## src/rtl/grid6_color_scanner.sv

```systemverilog
// grid6_color_scanner: steps 2x3-grid colourings into the edge checker.
// Define GRID6_SCAN_FIND_ALL_EN to scan the full space and count hits.
module grid6_color_scanner #(
   parameter int N_VERT     = 6,
   parameter int START_CAND = 0
) (
   input  logic              clk,
   input  logic              rst_n,
   input  logic              start_i,
   input  logic              abort_i,
   output logic [N_VERT-1:0] cand_o,
   input  logic              ok_i,
   output logic              busy_o,
   output logic              done_o,
   output logic              found_o,
   output logic [N_VERT-1:0] sol_o,
   output logic [N_VERT:0]   sol_count_o
);

   typedef enum logic [1:0] {
      IDLE = 2'd0,
      SCAN = 2'd1,
      DONE = 2'd2
   } state_t;

   localparam logic [N_VERT-1:0] LAST  = '1;
   localparam logic [N_VERT-1:0] FIRST = N_VERT'(START_CAND);

   state_t            state_q, state_d;
   logic [N_VERT-1:0] cand_q, cand_d;
   logic [N_VERT-1:0] sol_q, sol_d;
   logic              found_q, found_d;
   logic              busy_q, busy_d;
   logic              done_q, done_d;
   logic              load;
   logic              last_c;
   logic              stop_hit;
   logic              scan_end;

   assign load     = !abort_i && start_i
                     && (state_q != SCAN);
   assign last_c   = (cand_q == LAST);
`ifdef GRID6_SCAN_FIND_ALL_EN
   assign stop_hit = 1'b0;
`else
   assign stop_hit = ok_i;
`endif
   // A hit stops the scan before the terminal test is consulted.
   assign scan_end = stop_hit || last_c;

   always_ff @(posedge clk or negedge rst_n) begin
      if (!rst_n) begin
         state_q <= IDLE;
         cand_q  <= '0;
         sol_q   <= '0;
         found_q <= 1'b0;
         busy_q  <= 1'b0;
         done_q  <= 1'b0;
      end else begin
         state_q <= state_d;
         cand_q  <= cand_d;
         sol_q   <= sol_d;
         found_q <= found_d;
         busy_q  <= busy_d;
         done_q  <= done_d;
      end
   end

   always_comb begin
      state_d = state_q;
      if (abort_i) begin
         state_d = IDLE;
      end else begin
         unique case (state_q)
            IDLE: if (start_i) state_d = SCAN;
            SCAN: if (scan_end) state_d = DONE;
            DONE: if (start_i) state_d = SCAN;
            default: state_d = IDLE;
         endcase
      end
   end

   always_comb begin
      cand_d  = cand_q;
      sol_d   = sol_q;
      found_d = found_q;
      busy_d  = (state_d == SCAN);
      done_d  = (state_d == DONE);
      if (abort_i) begin
         sol_d   = '0;
         found_d = 1'b0;
      end else if (load) begin
         cand_d  = FIRST;
         sol_d   = '0;
         found_d = 1'b0;
      end else if (state_q == SCAN) begin
         if (ok_i && !found_q) begin
            sol_d   = cand_q;
            found_d = 1'b1;
         end
         if (!scan_end) begin
            cand_d = cand_q + N_VERT'(1);
         end
      end
   end

`ifdef GRID6_SCAN_FIND_ALL_EN
   logic [N_VERT:0] cnt_q, cnt_d;

   always_ff @(posedge clk or negedge rst_n) begin
      if (!rst_n) begin
         cnt_q <= '0;
      end else begin
         cnt_q <= cnt_d;
      end
   end

   always_comb begin
      cnt_d = cnt_q;
      if (abort_i || load) begin
         cnt_d = '0;
      end else if (state_q == SCAN && ok_i) begin
         cnt_d = cnt_q + (N_VERT+1)'(1);
      end
   end

   assign sol_count_o = cnt_q;
`else
   assign sol_count_o = '0;
`endif

   assign cand_o  = cand_q;
   assign sol_o   = sol_q;
   assign found_o = found_q;
   assign busy_o  = busy_q;
   assign done_o  = done_q;

endmodule

```

## config.mk

```make
export PLATFORM = asap7
export DESIGN_NAME = grid6_color_scanner
export DESIGN_NICKNAME = d
export VERILOG_FILES = /design/src/rtl/grid6_color_scanner.sv
export SDC_FILE = /design/constraint.sdc
export NUM_CORES = 1
export LEC_CHECK = 0
export BUFFER_PORTS_ARGS = -buffer_cell BUFx2_ASAP7_75t_R
export CORE_MARGIN = 0.5
export CORE_UTILIZATION = 47
export CORNER = BC
export DETAILED_ROUTE_END_ITERATION = 10
export GPL_TIMING_DRIVEN = 1
export HOLD_SLACK_MARGIN = 2.0
export PLACE_DENSITY = 0.74
export REMOVE_ABC_BUFFERS = 1
export SLEW_MARGIN = 15
export SYNTH_ARGS = -nofsm -noshare
export SYNTH_HDL_FRONTEND = slang
export SYNTH_SLANG_ARGS = --single-unit
```

## constraint.sdc

```tcl
# times in ps, capacitances in fF
create_clock -name clk -period 230 [get_ports clk]
set_input_delay 11.5 -clock clk [delete_from_list [all_inputs] [get_ports clk]]
set_output_delay 11.5 -clock clk [all_outputs]
set_load 1 [all_outputs]
```

**After elaboration in Yosys (flattened, before gate mapping)**

Index checks and enable logic that the tools add are counted.

- Bits in registers: 17
- Output and inout port bits: 22
- Logic and storage cells: 43

- $add $sub $neg: 1
- Eq/ne operators: 7
- Mux-type cells: 15
- Bitwise logic cells: 1
- Reductions and logical operators: 13

Operators by type and width:

| operator | count |
|---|---|
| 6-bit two-way mux | 7 |
| 6-bit by 1-bit adder with 6-bit output (second input constant) | 1 |
| 6-bit equality test (second input constant) | 1 |
| 2-bit two-way mux | 3 |
| 3-bit nonzero test | 2 |
| 2-bit by 1-bit equality test with 1-bit output (second input constant) | 2 |
| 2-bit equality test (second input constant) | 2 |
| 1-bit two-way mux | 4 |
| 2-bit one-hot mux with 2 select lines | 1 |
| 1-bit logical AND | 3 |
| 3-bit AND reduction | 1 |
| 1-bit zero test | 2 |
| 2-bit zero test | 1 |
| 2-bit by 1-bit != test with 1-bit output (second input constant) | 1 |
| 2-bit != test (second input constant) | 1 |
| 2-bit AND reduction | 1 |
| 2-bit nonzero test | 1 |
| 2-bit OR reduction | 1 |
| 1-bit logical OR | 1 |
| 1-bit NOT | 1 |

**Depth between registers and ports, before layout**

Gate-level depths: netlist (run 1).

- Depth in word-level cells: 6
- Mapped depth: 5

**Worst setup path before layout (run 1)**

Ideal clock, no wire load.

- Kind: reg2reg
- Start point: reg cand_q[0], in the netlist cand_o[0]
- End point: reg cand_q[3], in the netlist cand_o[3]
- Arrival time: 158.2 ps
- Setup slack: 56.8 ps
- Cell stages (with the launch flop): 5
- Path buffers: 0
- Clock period less this slack: 173.2 ps
- Cells stage by stage: DFFASRHQNx1 OR4x2 OR3x2 AOI21x1 AO32x1

- Cells in the longest elaborated chain, start to end: 4

Ends and longest elaborated chain:

| item | line | source |
|---|---|---|
| from (decl) | 30 | `logic [N_VERT-1:0] cand_q, cand_d;` |
| from (signal assigned) | 61 | `cand_q <= cand_d;` |
| 6-bit by 1-bit adder with 6-bit output or 6-bit equality test (tied branches) | 102, 42 |  |
| 6-bit two-way mux or 1-bit logical OR (tied branches) | 101, 49 |  |
| 6-bit two-way mux or 2-bit != test (tied branches) | -- |  |
| 6-bit two-way mux or 3-bit AND reduction (tied branches) | -- |  |

Parallel ways exist; a longest one is shown, timed or not. The select of a mux whose other input is x is not followed.
A chain may end at the register's enable or synchronous reset.

**Final worst setup path (run 1)**

- Start point: reg cand_q[0], in the netlist cand_o[0]
- End point: reg done_q, in the netlist done_o

- Cells in the longest elaborated chain, start to end: 6

Ends and longest elaborated chain:

| item | line | source |
|---|---|---|
| 6-bit equality test | 42 | `assign last_c = (cand_q == LAST);` |
| 1-bit logical OR | 49 | `assign scan_end = stop_hit \|\| last_c;` |
| 2-bit two-way mux | 76 | `SCAN: if (scan_end) state_d = DONE;` |
| 2-bit one-hot mux with 2 select lines | 74 | `unique case (state_q)` |
| 2-bit two-way mux | 71 | `if (abort_i) begin` |
| 2-bit equality test | 88 | `done_d = (state_d == DONE);` |
| named net done_d | 34 | `logic done_q, done_d;` |
| to (signal assigned) | 65 | `done_q <= done_d;` |
| to (decl) | 34 |  |

The timed path passes the listed nets, and every way through them passes these cells.

==> out/metrics.cfg, run 1 <==
[outcome]
outcome=completed

[floorplanning]
start_util=0.488
num_io_pins=27
die_y_um=5.98
dieWidth_um=5.98
placeableCoreArea_sq_um=23.9
dieArea_sq_um=35.8
rows=18

[place]
port_buffers=19
finalWeightedCongestion=0.481
hpwlAfterDp_um=146

[route]
wl_um=191
routedWlPerCell_um=1.19
drt_iter0_drc=13
dr.pass1.iters=2
route.vias.total=893
routed_via_density=5.58
route.detailed.drc=0
drtAntennaViolNets=0

[sta]
rsz0062_at_grt=no
hold_slack_ps=5.70
slew-limit-headroom=0.821
fin_skew_ps=2.05
fin_tns_setup_ps=0
hold_violations=0
min_period_ps=186
finalCritPeriodShare=0.809
max_freq_ghz=5.38
final-setup-viol-count=0
slew_viol_final=0
worst_pin_slew_ps=57.3

[pwr]
p_int_w=0.000107
peakVddDrop_uv=4750
comb_power_share=0.242
power_leakage_nw=6.30
pwr_density_cell_nw_per_um2=11200
clock_power_share=0.317
seq_power_share=0.441
power.switching_fraction=0.363
netSwitchingPower_w=0.0000608

[clock_tree]
cts_root_buf=BUFx2
insertion_delay_ps=31
clk_pin_slew_ps=19
cts_buffer_depth=2
cts_tree=done
clock_sinks=15
cts_resized=0
numCtsBuffers=3
cts_max_level=1

[global_routing]
first_global_vias=789
overflow=0
grt_pass1_wl_um=319
grt_max_degree=16
grt_usage=0.0715

[final_layout]
area_delta_synth_final_pct=28.4
nets=130
fillers=128
layout-drive-gt1-share=0.347
seq_area_sq_um=5.69
multi_input_area_sq_um=4.40
diodes=0

[yosys]
ys_ff_latch=15
ys_seq_area_frac=0.488
synthXorXnorAreaFrac=0
synth_warnings=1
synth_top_area_frac=0.488
synth.largest_area_cell=DFFASRHQNx1
syn_inst=85
synthAdderAreaFrac=0
syn_area_per_cell_sq_um=0.137
synthSimpleGateAreaFrac=0.140
synth_comb_area_leader=compound AO/OA/AOI/OAI gates
syn_area_sq_um=11.7
ys_top_cells_by_area=DFFASRHQNx1 49%, OAI22x1 7.5%, BUFx2 6.3%
synth_compound_gate_area_share=0.238
yosysUniqueCellTypes=24

[setup_path]
rrSetupSlack_ps=44
reg2reg_from=cand_o[0]
arrival_ps=204
cp-start-kind=flip-flop
crit_type=reg2reg
crit_fanout=6
r2r-end=done_o
worst-r2r-cell-count=5
end_kind=flip-flop
cp.required_ps=248
critPathLaunch=cand_o[0]

[min_path]
hold_path_class=in2async

[job]
cap_viol_max_count=0

[registers in the layout (all words and copies together), names as in the netlist]
signal,count
state_q,1
cand_o,6
found_o,1
done_o,1
sol_o,6
[placed cells by master, fill, tap and decap left out]
master       instances
AND2x2               2
AND3x1               2
AND4x1               1
AND4x2               1
AO21x1               5
AO21x2               1
AO32x1               2
AOI21x1              2
BUFx2               29
DFFASRHQNx1         15
INVx1               16
INVx2                1
NAND2x1              2
NOR2x1               1
OA211x2              3
OA21x2               3
OAI21x1              2
OAI22x1              6
OR3x1                3
OR3x2                1
OR4x1                2
OR4x2                2
TIEHIx1             15
TIELOx1              7
[cells by family (layout without fill, tap and decap cells)]
kind of cell	count (synthesis)	after routing
other	2	22
AOI/OAI and AO/OA	24	24
and+or+nand+nor	17	17
DFF	15	15
buffers and inverters	27	46
[cell usage after synthesis]
cell type / count
AND4x1: 1
OA211x2: 3
AND2x2: 2
OR4x2: 2
AO21x1: 5
OA21x2: 3
OAI22x1: 6
OR3x1: 3
AOI21x1: 2
NAND2x1: 2
AO32x1: 2
OR4x1: 2
AND3x1: 2
BUFx2: 10
AO21x2: 1
OR3x2: 1
INVx1: 16
AND4x2: 1
TIEHIx1: 1
OAI21x1: 2
TIELOx1: 1
NOR2x1: 1
DFFASRHQNx1: 15
INVx2: 1
[area by class of cell]
type,instances,area share
multi-input cells,41,0.294
clock buffers,4,0.0195
tie cells,22,0.0643
repair buffers,25,0.122
flip-flops and latches,15,0.380
well taps,36,0.0701
inverters,17,0.0506
[worst max-delay path: stages, from the launching register on]
cell and delay, ps:
DFFASRHQNx1 58, OR4x2 42, OR3x2 32, AO21x1 18
AOI21x1 9, BUFx2 13
[power by group through the flow]
stage	sequential (W)	combinational (W)	clock, W
after floorplan	0.0000745	0.0000266	0
after global placement	0.0000754	0.0000380	0
after detailed placement	0.0000756	0.0000382	0
after CTS	0.0000738	0.0000404	0.0000537
after global routing	0.0000741	0.0000429	0.0000564
final	0.0000738	0.0000405	0.0000532
[how the worst max path moves through the flow]
stage,depth (start not counted),to
floorplan,4,cand_o[3]
global placement,4,cand_o[3]
detailed placement,4,cand_o[3]
CTS,5,done_o
global route,5,done_o
finish,5,done_o
[stage by stage]
| stage | setup WS (ps) | power [W] | cells | cell area, sq um | util |
|---|---|---|---|---|---|
| 6_report | 44.0 | 0.000167 | 160 | 15.0 | 0.627 |
| 2_1_floorplan | 56.8 | 0.000101 | 95 | 11.8 | - |
| 3_3_place_gp | 51.4 | 0.000113 | 150 | 14.2 | 0.596 |
| 3_5_place_dp | 48.1 | 0.000114 | 150 | 14.2 | 0.596 |
| 4_1_cts | 45.2 | 0.000168 | 160 | 15.0 | 0.627 |
| 5_1_grt | 39.3 | 0.000173 | 160 | 15.0 | 0.627 |
[repair_timing]
action                    in CTS  in global routing
setup buffers                  0                  0
hold buffers                   6                  0
hold endpoints to repair      17                  0
[per-layer routing]
layer	wire [um]	track usage	vias to the layer above
M2	71	0.167	464
M5	10	0.0299	0
M3	90	0.132	72
M6	0	0	0
M4	18	0.0254	21
M7	0	0	-
M1	-	-	336
Note: power is estimated with default switching activity, not from simulation.
==> run 2, diff against run 1 <==
ABC_AREA = 1   (was default)
PLACE_DENSITY = 0.76   (was 0.74)
clock period = 160 ps   (was 230 ps; I/O delays follow)
==> run 2 against run 1 <==
  * Sequential power grew 25%
  * Worst setup slack lost 37 ps
  * Clock power grew 45%
==> out/metrics.cfg, run 2 <==
[place]
hpwlAfterDp_um=156
port_buffers=19
finalWeightedCongestion=0.499
dp_cells=162
dp_slack_ps=5.74

[route]
routed_via_density=4.98
dr_wl_m3_um=104
drt_iter0_drc=9
routedWlPerCell_um=1.13
route.detailed.drc=0
drtAntennaViolNets=0
route.vias.total=862
wl_m2_um=68
wl_um=195
dr_wl_m4_um=12
dr.pass1.iters=2

[yosys]
syn_inst=90
synth_comb_area_leader=compound AO/OA/AOI/OAI gates
synth_compound_gate_area_share=0.181
syn_area_per_cell_sq_um=0.141
yosysMostFrequentCell=INVx1
synth_ff_type=DFFASRHQNx1
synth-async-reset-ratio=1.00
synthXorXnorAreaFrac=0.0505
synth.largest_area_cell=DFFASRHQNx1
ys_ff_latch=15
ys_seq_area_frac=0.447
synth_warnings=1
synthAdderAreaFrac=0
synthSimpleGateAreaFrac=0.175
ys_top_cells_by_area=DFFASRHQNx1 45%, OAI21x1 7.3%, NAND2x1 6.9%
yosysUniqueCellTypes=21
syn_area_sq_um=12.7
synthTopCellsByCount=16 x INVx1, 15 x DFFASRHQNx1, 10 x NAND2x1
synth_top_area_frac=0.447

[setup_path]
crit_fanout=7
cp.required_ps=178
crit_type=reg2reg
cp-start-kind=flip-flop
end_kind=flip-flop
rrSetupSlack_ps=7
arrival_ps=171

[sta]
worst_pin_slew_ps=50.7
min_period_ps=153
slew_viol_final=0
max_freq_ghz=6.53
rsz0062_at_grt=no
finalCritPeriodShare=0.957
final-setup-viol-count=0
fin_skew_ps=2.02
final.setup.worst_slack_ps=6.91
slew-limit-headroom=0.842
hold_slack_ps=3.66
hold_violations=0

[floorplanning]
start_util=0.483
placeableCoreArea_sq_um=26.3
dieWidth_um=6.20
die_y_um=6.20
rows=19
dieArea_sq_um=38.5
num_io_pins=27

[clock_tree]
numCtsBuffers=3
insertion_delay_ps=31
cts_max_level=1
clk_pin_slew_ps=19
cts_root_buf=BUFx2
cts_buffer_depth=2
clock_sinks=15
cts_tree=done

[global_routing]
grt_pass1_wl_um=331
overflow=0
grt_max_degree=16
grt_usage=0.0726
first_global_vias=784

[final_layout]
fin_util=0.623
final_cell_mix=29 x BUFx2, 16 x INVx1, 15 x DFFASRHQNx1, 15 x TIEHIx1, 10 x NAND2x1
diodes=0
layout-drive-gt1-share=0.363
stdcell_count=173
area_delta_synth_final_pct=28.9
nets=141
layout.cells.most_common=BUFx2

[job]
cap_viol_max_count=0

[pwr]
pwr_density_cell_nw_per_um2=14100
power_leakage_nw=7.51
peakVddDrop_uv=7070

[outcome]
outcome=completed

[min_path]
hold_path_class=in2reg

-- run 2: final timing paths --
path,start,endpoint,cells past startpoint
max in group asynchronous,rst_n,done_o,4
min in group asynchronous,rst_n,sol_o[3],4
min,ok_i,found_o,3
max reg2reg,cand_o[1],cand_o[4],6
min reg2reg,sol_o[5],sol_o[5],1
max,cand_o[1],cand_o[4],6
-- run 2: cell type report --
cell class,instances,area [sq um]
clock buffer,4,0.292
fill,148,9.93
tie,22,0.962
inverter,18,0.816
multi-input combinational,45,5.18
timing repair buffer,31,2.35
sequential,15,5.69
tap,38,1.11
-- run 2: layer usage --
metal | part of all wire | track usage
M2 | 0.35 | 0.159
M3 | 0.53 | 0.149
M4 | 0.062 | 0.0152
M5 | 0.051 | 0.0350
M6 | 0 | 0
M7 | 0 | 0
-- run 2: per-stage QoR --
stage               total power (W)  setup TNS (ps)  area, sq um
finish                     0.000231               0         16.4
global route               0.000241               0         16.4
CTS                        0.000232               0         16.2
detailed placement         0.000153               0         15.6
global placement           0.000152               0         15.6
floorplan                  0.000134           -5.28         12.6
-- run 2: timing repair --
| item | 4_1_cts | 5_1_grt |
|---|---|---|
| gates resized for setup | 0 | 0 |
| endpoints found under the hold margin | 17 | 10 |
| setup endpoints to repair | 0 | 2 |
| setup buffers | 0 | 1 |
| hold buffers | 5 | 1 |
-- run 2: report_power, final --
part	leakage [nW]	internal, W	switching [W]
Sequential	1.51	0.0000872	0.00000487
Clock	0.174	0.0000333	0.0000441
Combinational	5.82	0.0000248	0.0000371
-- run 2: worst max-delay path, stage by stage, from the launching register on --
cell,delay (ps)
DFFASRHQNx1,51
NOR2x2,17
NAND2x2,16
OAI21x1,17
NOR2x2,20
NAND2x1,11
OAI21x1,7
-- run 2: kinds of logic after synthesis --
logic type | after synthesis
XOR/XNOR | 4
other | 2
AO/OA/AOI/OAI | 19
AND/OR/NAND/NOR | 22
buffers and inverters | 28
flip-flops | 15
